## src/rtl/user_input_pkg.sv

```systemverilog
// rtl/user_input_pkg.sv - shared event types, field positions and position width for user_input_events
package user_input_pkg;

    localparam int POS_W = 16;

    localparam logic [1:0] EV_ENC     = 2'b00;
    localparam logic [1:0] EV_PRESS   = 2'b01;
    localparam logic [1:0] EV_RELEASE = 2'b10;
    localparam logic [1:0] EV_OVF     = 2'b11;

    localparam int EV_TYPE_MSB = 31;
    localparam int EV_TYPE_LSB = 30;
    localparam int EV_CHAN_MSB = 29;
    localparam int EV_CHAN_LSB = 24;
    localparam int EV_PAY_MSB  = 15;

    function automatic logic [31:0] make_event(input logic [1:0] ev_type,
                                               input logic [5:0] chan,
                                               input logic [15:0] payload);
        logic [31:0] ev;
        ev = '0;
        ev[EV_TYPE_MSB:EV_TYPE_LSB] = ev_type;
        ev[EV_CHAN_MSB:EV_CHAN_LSB] = chan;
        ev[EV_PAY_MSB:0]            = payload;
        return ev;
    endfunction

endpackage

```

## src/rtl/user_input_quad.sv

```systemverilog
// rtl/user_input_quad.sv - one quadrature encoder channel; USER_INPUT_DETENT_EN selects per-detent counting
module user_input_quad
    import user_input_pkg::*;
(
    input  logic             clk,
    input  logic             rst_n,
    input  logic             quad_a,
    input  logic             quad_b,
    input  logic             clr,
    output logic [POS_W-1:0] position,
    output logic             pending
);

    logic [1:0] ab_s1, ab_s2, ab_cur, ab_prev;
    logic       primed;
    logic       dir_up, dir_dn;
    logic       step_up, step_dn;

    // Two-flop synchroniser plus sample register; left unreset so live levels flow through reset
    always_ff @(posedge clk) begin
        ab_s1  <= {quad_a, quad_b};
        ab_s2  <= ab_s1;
        ab_cur <= ab_s2;
    end

    // Gray-step direction between consecutive samples; double-bit changes fall to default
    always_comb begin
        dir_up = 1'b0;
        dir_dn = 1'b0;
        if (primed) begin
            case ({ab_prev, ab_cur})
                4'b00_10, 4'b10_11, 4'b11_01, 4'b01_00: dir_up = 1'b1;
                4'b10_00, 4'b11_10, 4'b01_11, 4'b00_01: dir_dn = 1'b1;
                default: ;
            endcase
        end
    end

`ifdef USER_INPUT_DETENT_EN
    logic signed [3:0] detent_acc, detent_sum;

    // A detent counts only when four same-direction sub-steps land back on AB=11
    always_comb begin
        detent_sum = detent_acc + (dir_up ? 4'sd1 : (dir_dn ? -4'sd1 : 4'sd0));
        step_up    = (ab_cur == 2'b11) && (detent_sum == 4'sd4);
        step_dn    = (ab_cur == 2'b11) && (detent_sum == -4'sd4);
    end

    // Sub-step accumulator restarts at every rest position so reversed partial moves cancel
    always_ff @(posedge clk) begin
        if (!rst_n)
            detent_acc <= '0;
        else if (ab_cur == 2'b11)
            detent_acc <= '0;
        else
            detent_acc <= detent_sum;
    end
`else
    assign step_up = dir_up;
    assign step_dn = dir_dn;
`endif

    // Position and pending flag; a fresh step outranks the arbiter clear so no motion is lost
    always_ff @(posedge clk) begin
        if (!rst_n) begin
            primed   <= 1'b0;
            ab_prev  <= '0;
            position <= '0;
            pending  <= 1'b0;
        end else begin
            primed  <= 1'b1;
            ab_prev <= ab_cur;
            if (step_up)
                position <= position + POS_W'(1);
            else if (step_dn)
                position <= position - POS_W'(1);
            if (step_up || step_dn)
                pending <= 1'b1;
            else if (clr)
                pending <= 1'b0;
        end
    end

endmodule

```

## src/rtl/user_input_events.sv

```systemverilog
// rtl/user_input_events.sv - encoder/button event block: debounce, priority arbiter, staging register and FWFT FIFO
module user_input_events
    import user_input_pkg::*;
#(
    parameter int NUM_ENCODERS      = 1,
    parameter int NUM_BUTTONS       = 5,
    parameter int DEBOUNCE_CYCLES   = 500000,
    parameter int FIFO_DEPTH        = 8,
    parameter int BUTTON_ACTIVE_LOW = 1
) (
    input  logic                      clk,
    input  logic                      rst_n,
    input  logic [NUM_ENCODERS-1:0]   quad_a,
    input  logic [NUM_ENCODERS-1:0]   quad_b,
    input  logic [NUM_BUTTONS-1:0]    buttons,
    output logic [31:0]               event_out,
    output logic                      event_out_stb,
    input  logic                      event_out_ack,
    output logic [16*NUM_ENCODERS-1:0] position_out,
    output logic                      overflow
);

    localparam int CNT_W = $clog2(DEBOUNCE_CYCLES);
    localparam int AW    = $clog2(FIFO_DEPTH);
    localparam int CW    = AW + 1;

    logic [POS_W-1:0]        enc_pos [NUM_ENCODERS];
    logic [NUM_ENCODERS-1:0] enc_pend, enc_clr;

    for (genvar k = 0; k < NUM_ENCODERS; k++) begin : g_enc
        user_input_quad u_quad (
            .clk      (clk),
            .rst_n    (rst_n),
            .quad_a   (quad_a[k]),
            .quad_b   (quad_b[k]),
            .clr      (enc_clr[k]),
            .position (enc_pos[k]),
            .pending  (enc_pend[k])
        );
        assign position_out[16*k +: 16] = enc_pos[k];
    end

    logic [NUM_BUTTONS-1:0] btn_s1, btn_s2, btn_s3, btn_level;
    logic [CNT_W-1:0]       db_cnt [NUM_BUTTONS];
    logic [NUM_BUTTONS-1:0] db_state, btn_toggle, btn_pend, btn_kind, btn_clr;
    logic [3:0]             drops;
    logic [15:0]            drop_cnt;
    logic [16:0]            drop_sum;
    logic                   ovf_clr;

    logic                   grant;
    logic [31:0]            grant_event;
    logic                   stage_valid;
    logic [31:0]            stage_data;
    logic [31:0]            fifo_mem [FIFO_DEPTH];
    logic [AW-1:0]          fifo_wptr, fifo_rptr;
    logic [CW-1:0]          fifo_count;
    logic                   fifo_rd, fifo_room;

    // Button synchroniser plus sample register, unreset like the encoder chains
    always_ff @(posedge clk) begin
        btn_s1 <= buttons;
        btn_s2 <= btn_s1;
        btn_s3 <= btn_s2;
    end

    assign btn_level = (BUTTON_ACTIVE_LOW != 0) ? ~btn_s3 : btn_s3;

    // Debounce expiry and drops: a change landing on a still-pending flag overwrites it
    always_comb begin
        btn_toggle = '0;
        drops      = '0;
        for (int b = 0; b < NUM_BUTTONS; b++) begin
            btn_toggle[b] = (btn_level[b] != db_state[b]) &&
                            (db_cnt[b] == CNT_W'(DEBOUNCE_CYCLES - 1));
            if (btn_toggle[b] && btn_pend[b] && !btn_clr[b])
                drops = drops + 4'd1;
        end
        drop_sum = {1'b0, (ovf_clr ? 16'd0 : drop_cnt)} + 17'(drops);
    end

    // Per-button stable-time counter, debounced state and pending press/release flag
    always_ff @(posedge clk) begin
        for (int b = 0; b < NUM_BUTTONS; b++) begin
            if (!rst_n) begin
                db_cnt[b]   <= '0;
                db_state[b] <= 1'b0;
                btn_pend[b] <= 1'b0;
                btn_kind[b] <= 1'b0;
            end else begin
                if (btn_level[b] == db_state[b] || btn_toggle[b])
                    db_cnt[b] <= '0;
                else
                    db_cnt[b] <= db_cnt[b] + CNT_W'(1);
                if (btn_toggle[b]) begin
                    db_state[b] <= ~db_state[b];
                    btn_pend[b] <= 1'b1;
                    btn_kind[b] <= ~db_state[b];
                end else if (btn_clr[b]) begin
                    btn_pend[b] <= 1'b0;
                end
            end
        end
    end

    // Saturating drop count for the marker payload; overflow is sticky until reset
    always_ff @(posedge clk) begin
        if (!rst_n) begin
            drop_cnt <= '0;
            overflow <= 1'b0;
        end else begin
            drop_cnt <= drop_sum[16] ? 16'hFFFF : drop_sum[15:0];
            if (drops != 4'd0)
                overflow <= 1'b1;
        end
    end

    assign fifo_rd   = event_out_stb && event_out_ack;
    // The staging slot counts against capacity so a granted event always finds room
    assign fifo_room = (fifo_count + CW'(stage_valid)) < (CW'(FIFO_DEPTH) + CW'(fifo_rd));

    // Fixed-priority grant: overflow marker, encoders ascending, then buttons ascending
    always_comb begin
        grant       = 1'b0;
        grant_event = '0;
        ovf_clr     = 1'b0;
        enc_clr     = '0;
        btn_clr     = '0;
        if (fifo_room) begin
            if (drop_cnt != 16'd0) begin
                grant       = 1'b1;
                ovf_clr     = 1'b1;
                grant_event = make_event(EV_OVF, 6'd0, drop_cnt);
            end
            for (int k = 0; k < NUM_ENCODERS; k++) begin
                if (!grant && enc_pend[k]) begin
                    grant       = 1'b1;
                    enc_clr[k]  = 1'b1;
                    grant_event = make_event(EV_ENC, 6'(k), enc_pos[k]);
                end
            end
            for (int b = 0; b < NUM_BUTTONS; b++) begin
                if (!grant && btn_pend[b]) begin
                    grant       = 1'b1;
                    btn_clr[b]  = 1'b1;
                    grant_event = make_event(btn_kind[b] ? EV_PRESS : EV_RELEASE, 6'(b), 16'd0);
                end
            end
        end
    end

    // Staging register and FIFO pointers; reset discards everything in flight
    always_ff @(posedge clk) begin
        if (!rst_n) begin
            stage_valid <= 1'b0;
            stage_data  <= '0;
            fifo_wptr   <= '0;
            fifo_rptr   <= '0;
            fifo_count  <= '0;
        end else begin
            stage_valid <= grant;
            stage_data  <= grant_event;
            if (stage_valid)
                fifo_wptr <= fifo_wptr + AW'(1);
            if (fifo_rd)
                fifo_rptr <= fifo_rptr + AW'(1);
            fifo_count <= fifo_count + CW'(stage_valid) - CW'(fifo_rd);
        end
    end

    // FIFO storage write port
    always_ff @(posedge clk) begin
        if (stage_valid)
            fifo_mem[fifo_wptr] <= stage_data;
    end

    assign event_out_stb = (fifo_count != '0);
    assign event_out     = event_out_stb ? fifo_mem[fifo_rptr] : 32'd0;

endmodule

```

## config.mk

```make
export PLATFORM = asap7
export DESIGN_NAME = user_input_events
export DESIGN_NICKNAME = d
export VERILOG_FILES = /design/src/rtl/user_input_pkg.sv /design/src/rtl/user_input_quad.sv /design/src/rtl/user_input_events.sv
export SDC_FILE = /design/constraint.sdc
export NUM_CORES = 1
export LEC_CHECK = 0
export BUFFER_PORTS_ARGS = -buffer_cell BUFx2_ASAP7_75t_R
export CAP_MARGIN = 10
export CORE_AREA = 1 1 22.1 22.3
export CORNER = BC
export CTS_BUF_LIST = BUFx4_ASAP7_75t_R BUFx8_ASAP7_75t_R
export CTS_CLUSTER_SIZE = 20
export DETAILED_ROUTE_END_ITERATION = 12
export DIE_AREA = 0 0 23.1 23.3
export GPL_ROUTABILITY_DRIVEN = 0
export GPL_TIMING_DRIVEN = 0
export HOLD_SLACK_MARGIN = 12.0
export PLACE_DENSITY = 0.8
export RECOVER_POWER = 100
export SLEW_MARGIN = 10
export SYNTH_ARGS = -nofsm -noshare
export SYNTH_HDL_FRONTEND = slang
export SYNTH_SLANG_ARGS = --single-unit
```

## constraint.sdc

```tcl
# times in ps, capacitances in fF
create_clock -name clk -period 520 [get_ports clk]
set_input_delay 26 -clock clk [delete_from_list [all_inputs] [get_ports clk]]
set_output_delay 26 -clock clk [all_outputs]
set_load 2 [all_outputs]
```

==> metrics.md, run 1 <==
| Metric | Value |
|---|---|
| Site row count | 78 |
| Postcts setup bufs | 0 |
| CP Max Fanout | 8 |
| Final hold vios | 0 |
| IO Pins | 60 |
| Pin count of the biggest net entering global routing | 13 |
| Post-synthesis cell count | 1972 |
| Worst Tran Pin Value | 74.71 ps |
| Tmin final | 511.5 ps |
| WL M3 | 2608 um |
| Top FF cell, synth | DFFHQNx1 |
| FF+latch count, synth | 366 |
| Vias | 17420 |
| Htree depth | 2 |
| Synth Warn # | 1 |
| M3 GRT Util | 24.62% |
| LEAKAGE | 194.7 nW |
| CP arrival | 583 ps |
| Adder-Cell Fraction of Synth Area | 0.9040% |
| VDD IR-drop max | 6.143 mV |
| WL per Instance | 2.147 um |
| Post-synth top area share | 41.88% |
| Crit path depth | 18 |
| PD cells | 9948 mW/mm^2 |
| GR peak layer | M3 |
| Largest family of logic cells by synthesized area | simple AND/OR/NAND/NOR gates |
| Total CTS buffers | 43 |
| Rel. slew slack | 76.65% |
| Worst-Skew Late Latency | 78 ps |
| Place WS | -24.34 ps |
| WL M2 | 1802 um |
| Clock Path Buffers | 3 |
| Final WS setup | 8.525 ps |
| CP max stage cell | FAx1 |
| Max frequency | 1955 MHz |
| Clk root buf | BUFx4 |
| Initial Utilization | 57.45% |
| Post-Syn Area | 254.8 um^2 |
| Async SR Flop Fraction | 0% |
| Detail Route Antenna Nets | 0 |
| Drt drc | 0 |
| Overflow after GRT | 0 |
| Router iterations before antenna repair | 4 |
| Nets@finish | 2143 |
| Fin cells | 2312 |
| Hold Crit Class | in2reg |
| Post-Route WL | 4964 um |
| Area growth syn-to-layout | 9.138% |
| Die W | 23.10 um |
| Tot Pwr | 2.767 mW |
| DPL Wire Length | 3589 um |
| Vias in the first global route | 16420 |
| Setup total negative slack | 0 ps |
| RSZ-0062 raised after global routing | false |
| Leading area contributor after synthesis | DFFHQNx1 |
| Pins Over Slew Limit | 0 |
| Die footprint | 538.2 um^2 |
| Sink Count | 366 |
| Core Area | 443.5 um^2 |
| M2 GRT Util | 24.57% |
| Die Y | 23.30 um |
| Worst path top cell family by delay | simple AND/OR/NAND/NOR gates |
| Crit-path max cell delay | 48 ps |
| M4 routed WL | 411 um |
| Post-synthesis compound-gate area fraction | 16.75% |
| Hold depth | 5 |
| Critical Path Sink Type | register |
| Xor/xnor share of the synthesized area | 3.336% |
| Port Buffer Count | 47 |
| R2r worst-path depth | 18 |
| Diode count | 0 |
| Seq/Total Area, Yosys | 41.88% |
| Synth top area cells | DFFHQNx1, NAND2x1, AND3x1, AOI21x1, OA211x2 |
| Synthesized area per cell | 0.1292 um^2 |
| Final setup viols | 0 |
| First-pass GRT wire length | 7909 um |
| Synthesized-area fraction occupied by and/or/nand/nor cells | 29.87% |
| Placed cell count | 2185 |
| DR iter-0 viols | 347 |
| Buf+Inv Stages, Crit Path | 3 |
| Fraction of layout cells with a size suffix above 1 | 35.02% |
| Tcrit/Tclk final | 98.36% |
| CP Class | reg2reg |
| Status | complete, no violations |
| GRT Total Usage | 11.11% |
| Netlist cell types | 36 |
| Vias per cell | 7.533 |
| CTS tree | done |
| M4 Usage GRT | 1.983% |
| Startpoint Class | register |
| CP cell instances | BUFx2, OR4x1, AO32x1, OR2x2, BUFx2, AND3x1, OR5x1, BUFx2, FAx1, FAx1, OR2x2, XNOR2x2, OR2x2, OA22x2, OR3x1, OR3x1, OR4x1, AND3x1 |
| Final Skew | 7.154 ps |
| Clk slew on worst S/H paths | 12 ps |
| Worst endpoint required time | 591 ps |
| Max cap viols | 0 |
==> power breakdown <==
part | switching [mW] | total, mW | internal [mW]
sequential | 0.0413 | 1.21 | 1.17
combinational | 0.316 | 0.636 | 0.321
clock | 0.388 | 0.918 | 0.530
==> sequential cells by signal, indices dropped and copies added, names as in the netlist, 4 cells and up, named ones only <==
register and count:
btn_s1 5, g_enc.u_quad.position 16, db_cnt 95, stage_data 21, btn_kind 5, fifo_mem 168
fifo_count 4, btn_s3 5, btn_s2 5, drop_cnt 16, btn_pend 5
==> area by class of cell <==
class / count / area, um^2
multi-input cells: 1280 / 129.6
repair buffers: 96 / 6.998
inverters: 182 / 7.975
tie cells: 11 / 0.4811
well taps: 156 / 4.549
plain buffers: 143 / 10.42
clock inverters: 7 / 0.5395
clock buffers: 71 / 10.82
fillers: 2178 / 165.4
flip-flops and latches: 366 / 106.7
==> worst paths after layout <==
check | start | to | slack [ps]
max | fifo_count[0]$_SDFF_PN0_ | drop_cnt[12]$_SDFF_PN0_ | 9
min | event_out_ack | fifo_count[2]$_SDFF_PN0_ | 18
min reg2reg | btn_s2[1]$_DFF_P_ | btn_s3[1]$_DFF_P_ | 25
max reg2reg | fifo_count[0]$_SDFF_PN0_ | drop_cnt[12]$_SDFF_PN0_ | 9
==> layout by cell type, fill, tap and decap left out, types with 11 or more instances in the layout <==
cell type,instances
OA21x2,106
AND4x1,43
OAI21x1,23
TIELOx1,11
AOI21x1,105
AND5x1,12
BUFx2,239
OR5x1,20
NAND2x1,250
OA211x2,101
INVx1,181
OR4x1,26
BUFx4,22
XNOR2x2,27
AND3x1,152
NOR2x1,53
AO21x1,20
XOR2x2,26
AND2x2,118
BUFx8,49
OR3x1,110
OR2x2,46
DFFHQNx1,366
==> cells in the mapped netlist (all sizes together), types with 2 or more instances <==
master and n:
AND2 118, AND3 153, AND4 43, AND5 12
AO21 20, AO211 4, AO31 2, AO32 4
AOI21 105, AOI211 3, BUF 143, DFFHQN 366
FA 10, INV 182, MAJ 2, NAND2 250
NAND3 6, NOR2 53, NOR3 2, OA21 106
OA211 101, OA22 3, OAI21 23, OAI22 2
OR2 47, OR3 110, OR4 26, OR5 20
XNOR2 27, XOR2 26
==> routing by layer <==
metal  part of all wire, %  up-vias
M7                       0        -
M2                      36     9502
M3                      53      878
M5                     2.9        0
M1                       -     6900
M4                     8.3      137
M6                       0        0
==> cell families (layout without fill, tap and decap cells) <==
logic type      after synthesis  count (layout)
simple gates                840             840
fa+ha+maj                    12              12
other cells                   1              11
flops                       366             366
compound gates              375             375
buf+inv                     325             499
xor+xnor                     53              53
==> what timing repair did <==
item,CTS,global route
resized for setup,1,0
cloned,0,0
hold buffers,49,0
pin swaps,0,3
endpoints found under the setup margin,2,4
hold endpoints to repair,22,0
==> worst reg2reg max path, stage by stage (launching register included) <==
cell	delay (ps)
DFFHQNx1	34
BUFx2	23
OR4x1	28
AO32x1	30
OR2x2	20
BUFx2	21
AND3x1	25
OR5x1	33
BUFx2	21
FAx1	48
FAx1	27
OR2x2	22
XNOR2x2	30
OR2x2	20
OA22x2	24
OR3x1	32
OR3x1	28
OR4x1	27
AND3x1	13
==> through the flow <==
stage          utilization (%)  instance area (um^2)  hold WS (ps)
4_1_cts                  62.72                 278.2         12.62
5_1_grt                  62.70                 278.1         13.02
3_5_place_dp             59.35                 263.2         27.81
6_report                 62.70                 278.1         17.55
3_3_place_gp             59.35                 263.2         27.82
2_1_floorplan                -                 255.3         16.80
No activity file was read; power rests on OpenSTA's default activity.
==> run 2, diff against run 1 <==
--- a/config.mk
+++ b/config.mk
@@ -16,6 +16,7 @@
 export GPL_ROUTABILITY_DRIVEN = 0
 export GPL_TIMING_DRIVEN = 0
 export HOLD_SLACK_MARGIN = 12.0
+export MAX_ROUTING_LAYER = M5
 export PLACE_DENSITY = 0.8
 export RECOVER_POWER = 100
 export SLEW_MARGIN = 10
==> run 2 against run 1 <==
Clock skew up 0.082 ps; critical endpoint unchanged; critical path type unchanged; global-route usage is 3.4 points higher; largest power group unchanged; hold slack about the same; clock power barely moved; non-clock buffer count did not move.
==> metrics.md, run 2 (synthesis results as in run 1) <==
| Metric | Value |
|---|---|
| Startpoint Class | register (unchanged) |
| Detail Route Antenna Nets | 0 (unchanged) |
| Max frequency | 1961 MHz (was 1955 MHz) |
| M3 GRT Util | 24.63% (was 24.62%) |
| CP Max Fanout | 8 (unchanged) |
| Initial Utilization | 57.45% (unchanged) |
| Tcrit/Tclk final | 98.09% (was 98.36%) |
| Clk root buf | BUFx4 (unchanged) |
| Place WS | -24.48 ps (was -24.34 ps) |
| GR peak layer | M3 (unchanged) |
| Sink Count | 366 (unchanged) |
| Clk slew on worst S/H paths | 12 ps (about the same) |
| CTS tree | done (unchanged) |
| Most frequent cells in the layout | DFFHQNx1, NAND2x1, BUFx2 (unchanged) |
| Final setup viols | 0 (unchanged) |
| Core Area | 443.5 um^2 (unchanged) |
| PD cells | 9951 mW/mm^2 (was 9948 mW/mm^2) |
| Hold Crit Class | in2reg (unchanged) |
| Die Y | 23.30 um (unchanged) |
| Postcts setup bufs | 0 (unchanged) |
| Status | complete, no violations (unchanged) |
| VDD IR-drop max | 6.150 mV (was 6.143 mV) |
| Pins Over Slew Limit | 0 (unchanged) |
| Diode count | 0 (unchanged) |
| M4 Usage GRT | 2.026% (was 1.983%) |
| Setup total negative slack | 0 ps (unchanged) |
| Vias | 17250 (was 17420) |
| CP arrival | 581 ps (was 583 ps) |
| Clock Path Buffers | 3 (unchanged) |
| Biggest register | fifo_mem (unchanged) |
| Htree depth | 2 (unchanged) |
| WL per Instance | 2.148 um (was 2.147 um) |
| Max cap viols | 0 (unchanged) |
| Pin count of the biggest net entering global routing | 13 (unchanged) |
| Critical Path Sink Type | register (unchanged) |
| M2 GRT Util | 24.57% (about the same) |
| Tmin final | 510.1 ps (was 511.5 ps) |
| First-pass GRT wire length | 7907 um (was 7909 um) |
| Total CTS buffers | 43 (unchanged) |
| LEAKAGE | 194.7 nW (unchanged) |
| CP Class | reg2reg (unchanged) |
| Site row count | 78 (unchanged) |
| Overflow after GRT | 0 (unchanged) |
| Most common cell after layout, fill and taps aside | DFFHQNx1 (unchanged) |
| DR iter-0 viols | 339 (was 347) |
| Worst Tran Pin Value | 74.42 ps (was 74.71 ps) |
| Die W | 23.10 um (unchanged) |
| Port Buffer Count | 47 (unchanged) |
| Largest regs | fifo_mem: 168 flops, db_cnt: 95 flops, stage_data: 21 flops (unchanged) |
| GRT Total Usage | 14.49% (was 11.11%) |
| Vias in the first global route | 16380 (was 16420) |
| Die footprint | 538.2 um^2 (unchanged) |
| Router iterations before antenna repair | 4 (unchanged) |
| Final WS setup | 9.944 ps (was 8.525 ps) |
| Vias per cell | 7.461 (was 7.533) |
| Rel. slew slack | 76.74% (was 76.65%) |
| Fraction of layout cells with a size suffix above 1 | 35.02% (unchanged) |
| Final Skew | 7.236 ps (was 7.154 ps) |
| Drt drc | 0 (unchanged) |
| Nets@finish | 2143 (unchanged) |
| Final hold vios | 0 (unchanged) |
| Worst-Skew Late Latency | 79 ps (was 78 ps) |
| Area growth syn-to-layout | 9.138% (unchanged) |
| Worst endpoint required time | 591 ps (about the same) |
| DPL Wire Length | 3589 um (unchanged) |
| Post-Route WL | 4967 um (was 4964 um) |
| IO Pins | 60 (unchanged) |
| RSZ-0062 raised after global routing | false (unchanged) |
| Largest register FFs | 168 (unchanged) |
run 2: cell counts in the layout (fill, tap and decap cells not counted):
Identical to the previous run, type by type.
run 2: layer usage:
metal	routed length, um	vias to the layer above	part of all wire [%]
M6	0	0	0
M7	0	-	0
M3	2615	754	53
M2	1827	9477	37
M1	-	6900	-
M4	389	119	7.8
M5	133	0	2.7
run 2: path summary, 6_finish.rpt:
path | from | slack (ps) | cells past startpoint | end
worst max-delay path | fifo_count[0]$_SDFF_PN0_ | 10 | 18 | drop_cnt[12]$_SDFF_PN0_
worst min-delay path | event_out_ack | 18 | 5 | fifo_count[2]$_SDFF_PN0_
worst max register to register | fifo_count[0]$_SDFF_PN0_ | 10 | 18 | drop_cnt[12]$_SDFF_PN0_
worst min register to register | btn_s2[1]$_DFF_P_ | 25 | 1 | btn_s3[1]$_DFF_P_
run 2: per-stage QoR:
stage	hold slack, ps	total power [mW]	std cells	util, %	instance area, um^2
after floorplan	16.80	1.760	1982	-	255.3
after global placement	27.83	1.866	2185	59.35	263.2
after detailed placement	27.81	1.873	2185	59.35	263.2
after CTS	12.57	2.774	2312	62.72	278.2
after global routing	13.17	2.837	2312	62.70	278.1
final	17.52	2.767	2312	62.70	278.1
run 2: critical path, cell delays in order, from the launching register on:
cell	delay (ps)
DFFHQNx1	34
BUFx2	23
OR4x1	27
AO32x1	30
OR2x2	20
BUFx2	21
AND3x1	23
OR5x1	32
BUFx2	21
FAx1	48
FAx1	27
OR2x2	22
XNOR2x2	30
OR2x2	20
OA22x2	24
OR3x1	31
OR3x1	28
OR4x1	27
AND3x1	13
run 2: repair_timing:
item | CTS | global route
pin swaps | 0 | 3
setup endpoints to repair | 2 | 4
resized for setup | 1 | 0
endpoints found under the hold margin | 22 | 0
hold buffers | 49 | 0
run 2: layout make-up:
type	instances	area [um^2]
tie cells	11	0.4811
well taps	156	4.549
clock buffers	71	10.82
multi-input cells	1280	129.6
fillers	2178	165.4
flip-flops and latches	366	106.7
repair buffers	96	6.998
plain buffers	143	10.42
clock inverters	7	0.5395
inverters	182	7.975
run 2: where the power goes:
group | switching, mW | total [mW] | internal, mW
registers | 0.0413 | 1.21 | 1.17
logic | 0.316 | 0.636 | 0.321
clock network | 0.389 | 0.919 | 0.530
==> run 3, diff against run 2 <==
--- a/config.mk
+++ b/config.mk
@@ -5,14 +5,15 @@
 export SDC_FILE = /design/constraint.sdc
 export NUM_CORES = 1
 export LEC_CHECK = 0
+export ABC_AREA = 1
 export BUFFER_PORTS_ARGS = -buffer_cell BUFx2_ASAP7_75t_R
 export CAP_MARGIN = 10
-export CORE_AREA = 1 1 22.1 22.3
+export CORE_AREA = 1.5 1.5 22.7 22.9
 export CORNER = BC
 export CTS_BUF_LIST = BUFx4_ASAP7_75t_R BUFx8_ASAP7_75t_R
 export CTS_CLUSTER_SIZE = 20
 export DETAILED_ROUTE_END_ITERATION = 12
-export DIE_AREA = 0 0 23.1 23.3
+export DIE_AREA = 0 0 24.2 24.4
 export GPL_ROUTABILITY_DRIVEN = 0
 export GPL_TIMING_DRIVEN = 0
 export HOLD_SLACK_MARGIN = 12.0
==> run 3 against run 2 <==
Flip-flop and latch count stayed put; core utilization hardly changed; die area is 9.7% higher; clock skew is 0.86 ps lower; non-clock buffer count is 35 lower; hold slack better by 2.2 ps; synthesized cell count is 3.9% higher; synthesized area is 0.67% higher; critical path type unchanged; critical endpoint is now g_enc[0].u_quad.position[15]$_SDFFE_PN0P_.
==> metrics.md, run 3 <==
| Metric | Value |
|---|---|
| Startpoint Class | register (unchanged) |
| WL per Instance | 1.934 um (was 2.148 um) |
| Synth top cells by count | DFFHQNx1, AO21x1, NAND2x1 (was DFFHQNx1, NAND2x1, INVx1) |
| Post-synthesis cell count | 2049 (was 1972) |
| Worst Tran Pin Value | 75.33 ps (was 74.42 ps) |
| Xor/xnor share of the synthesized area | 2.148% (was 3.336%) |
| Diode count | 0 (unchanged) |
| Drt drc | 0 (unchanged) |
| Synthesized-area fraction occupied by and/or/nand/nor cells | 23.40% (was 29.87%) |
| Area growth syn-to-layout | 8.980% (was 9.138%) |
| Tmin final | 501.3 ps (was 510.1 ps) |
| Post-Syn Area | 256.5 um^2 (was 254.8 um^2) |
| Async SR Flop Fraction | 0% (unchanged) |
| Hold Crit Class | in2reg (unchanged) |
| Htree depth | 2 (unchanged) |
| CP Class | reg2reg (unchanged) |
| Crit-path max cell delay | 42 ps (was 48 ps) |
| Hold slack | 19.72 ps (was 17.52 ps) |
| Worst endpoint required time | 587 ps (was 591 ps) |
| Max cap viols | 0 (unchanged) |
| RR Endpoint | g_enc[0].u_quad.position[15]$_SDFFE_PN0P_ (was drop_cnt[12]$_SDFF_PN0_) |
| Core Area | 445.8 um^2 (was 443.5 um^2) |
| Sink Count | 366 (unchanged) |
| First-pass GRT wire length | 7567 um (was 7907 um) |
| Final hold vios | 0 (unchanged) |
| Tcrit/Tclk final | 96.41% (was 98.09%) |
| Synth top area cells | DFFHQNx1, OA21x2, AO21x1, NAND2x1, AND3x1 (was DFFHQNx1, NAND2x1, AND3x1, AOI21x1, OA211x2) |
| Leading area contributor after synthesis | DFFHQNx1 (unchanged) |
| Post-synthesis compound-gate area fraction | 24.68% (was 16.75%) |
| WHS Endpoint | g_enc[0].u_quad.primed$_DFF_P_ (was fifo_count[2]$_SDFF_PN0_) |
| Fillers | 2210 (was 2178) |
| Post-Route WL | 4623 um (was 4967 um) |
| Vias | 17100 (was 17250) |
| Tot Pwr | 2.838 mW (was 2.767 mW) |
| Synthesized area per cell | 0.1252 um^2 (was 0.1292 um^2) |
| Total CTS buffers | 42 (was 43) |
| Max frequency | 1995 MHz (was 1961 MHz) |
| Largest register FFs | 168 (unchanged) |
| LEAKAGE | 184.7 nW (was 194.7 nW) |
| Detail Route Antenna Nets | 0 (unchanged) |
| R2R Setup Slk | 19 ps (was 10 ps) |
| Pins Over Slew Limit | 0 (unchanged) |
| FF+latch count, synth | 366 (unchanged) |
| Hold Crit Start | rst_n (was event_out_ack) |
| Post-synth top area share | 41.61% (was 41.88%) |
| Overflow after GRT | 0 (unchanged) |
| Vias in the first global route | 16450 (was 16380) |
| CTS tree | done (unchanged) |
| Largest regs | fifo_mem: 168 flops, db_cnt: 95 flops, stage_data: 21 flops (unchanged) |
| Synth Warn # | 1 (unchanged) |
| Reg-to-Reg Start | g_enc[0].u_quad.ab_cur[1]$_DFF_P_ (was fifo_count[0]$_SDFF_PN0_) |
| Most frequent cells in the layout | DFFHQNx1, AO21x1, NAND2x1 (was DFFHQNx1, NAND2x1, BUFx2) |
| Port Buffer Count | 48 (was 47) |
| DPL Wire Length | 3452 um (was 3589 um) |
| Fin cells | 2390 (was 2312) |
| Adder-Cell Fraction of Synth Area | 0.8980% (was 0.9040%) |
| Final setup viols | 0 (unchanged) |
| Nets@finish | 2224 (was 2143) |
| Clk root buf | BUFx4 (unchanged) |
| Clock Path Buffers | 3 (unchanged) |
| Clk slew on worst S/H paths | 12 ps (about the same) |
| CP most frequent cell | INVx1 |
| Router iterations before antenna repair | 4 (unchanged) |
| Netlist cell types | 38 (was 36) |
| Status | complete, no violations (unchanged) |
| Critical Path Sink Type | register (unchanged) |
| DR iter-0 viols | 251 (was 339) |
| IO Pins | 60 (unchanged) |
| Count leader, synth | DFFHQNx1 (unchanged) |
| CP max stage cell | DFFHQNx1 (was FAx1) |
| Hold depth | 6 (was 5) |
| Initial Utilization | 57.54% (was 57.45%) |
| GRT Total Usage | 12.27% (was 14.49%) |
| Placed cell count | 2263 (was 2185) |
| Seq/Total Area, Yosys | 41.61% (was 41.88%) |
| Worst-Skew Late Latency | 77 ps (was 79 ps) |
| R2r worst-path depth | 25 (was 18) |
| Vias per cell | 7.155 (was 7.461) |
| Rel. slew slack | 76.46% (was 76.74%) |
| Buf+Inv Stages, Crit Path | 6 (was 3) |
| Die footprint | 590.5 um^2 (was 538.2 um^2) |
| CP arrival | 568 ps (was 581 ps) |
| Pin count of the biggest net entering global routing | 14 (was 13) |
| Top FF cell, synth | DFFHQNx1 (unchanged) |
| Die W | 24.20 um (was 23.10 um) |
| Fin util | 62.71% (was 62.70%) |
| Most common cell after layout, fill and taps aside | DFFHQNx1 (unchanged) |
| Site row count | 78 (unchanged) |
| Die Y | 24.40 um (was 23.30 um) |
| VDD IR-drop max | 6.046 mV (was 6.150 mV) |
| Largest family of logic cells by synthesized area | compound AO/OA/AOI/OAI gates (was simple AND/OR/NAND/NOR gates) |
| Biggest register | fifo_mem (unchanged) |
| RSZ-0062 raised after global routing | false (unchanged) |
| PD cells | 10150 mW/mm^2 (was 9951 mW/mm^2) |
| Final Skew | 6.378 ps (was 7.236 ps) |
| Worst path top cell family by delay | compound AO/OA/AOI/OAI gates (was simple AND/OR/NAND/NOR gates) |
| Fraction of layout cells with a size suffix above 1 | 28.65% (was 35.02%) |
| CP Max Fanout | 4 (was 8) |
[run 3: what timing repair did]
| action | 4_1_cts | 5_1_grt |
|---|---|---|
| hold endpoints to repair | 33 | 0 |
| setup endpoints to repair | 1 | 0 |
| setup buffers | 1 | 0 |
| gates resized for setup | 2 | 0 |
| hold buffers | 52 | 0 |
[run 3: worst register-to-register path, stage delays in order, from the launching register on]
cell and delay [ps]:
DFFHQNx1 42, XOR2x2 29, AND3x1 33, INVx4 9, FAx1 16, INVx1 18
OR3x1 23, AO21x1 20, OA21x2 18, AO21x1 18, FAx1 16, INVx1 13
FAx1 18, INVx1 13, FAx1 17, INVx1 18, OR3x1 23, AO21x1 18
MAJx2 20, MAJx2 20, AND2x2 19, INVx1 7, OA211x2 19, OA211x2 20
XOR2x2 20, NOR2x1 7
[run 3: power by group]
group | internal (mW) | switching [mW]
registers | 1.19 | 0.0592
logic | 0.358 | 0.339
clock network | 0.514 | 0.374
total | 2.07 | 0.772
[run 3: final cells by class]
type	instances	area [um^2]	area share (%)
clock inverter	4	0.2916	0.1043
inverter	246	10.91	3.901
clock buffer	70	10.57	3.781
multi-input combinational	1333	131.1	46.89
sequential	366	106.7	38.18
timing repair buffer	101	7.377	2.639
buffer	103	7.582	2.712
tap	156	4.549	1.627
tie	11	0.4811	0.1721
[run 3: routing by layer]
metal / track usage [%] / share of wire, % / up-vias / routed length, um
M2: 20.90 / 38 / 9269 / 1771
M5: 1.839 / 2.5 / 0 / 117
M7: - / 0 / - / 0
M4: 1.863 / 7.4 / 112 / 340
M1: - / - / 6993 / -
M3: 20.81 / 52 / 726 / 2394
M6: - / 0 / 0 / 0
[run 3: worst max path at each step]
stage	slack, ps	endpoint	start	cells past startpoint
floorplan	2	g_enc[0].u_quad.position[15]$_SDFFE_PN0P_	g_enc[0].u_quad.ab_cur[1]$_DFF_P_	25
global placement	-22	g_enc[0].u_quad.position[15]$_SDFFE_PN0P_	g_enc[0].u_quad.ab_cur[1]$_DFF_P_	25
detailed placement	-27	g_enc[0].u_quad.position[15]$_SDFFE_PN0P_	g_enc[0].u_quad.ab_cur[1]$_DFF_P_	25
CTS	21	g_enc[0].u_quad.position[15]$_SDFFE_PN0P_	g_enc[0].u_quad.ab_cur[1]$_DFF_P_	25
global route	0.9	g_enc[0].u_quad.position[15]$_SDFFE_PN0P_	g_enc[0].u_quad.ab_cur[1]$_DFF_P_	25
finish	19	g_enc[0].u_quad.position[15]$_SDFFE_PN0P_	g_enc[0].u_quad.ab_cur[1]$_DFF_P_	25
[run 3: cells by family after synthesis]
group | after synthesis
compound gates | 642
xor+xnor | 34
fa+ha+maj | 12
buf+inv | 349
flops | 366
other cells | 1
simple gates | 645
[run 3: metrics by stage]
stage / setup TNS (ps) / instance area (um^2) / setup slack, ps
after floorplan: 0 / 257.0 / 1.573
after global placement: -21.87 / 265.0 / -21.87
after detailed placement: -30.18 / 265.0 / -27.44
after CTS: 0 / 279.8 / 20.61
after global routing: 0 / 279.6 / 0.8972
final: 0 / 279.6 / 18.69
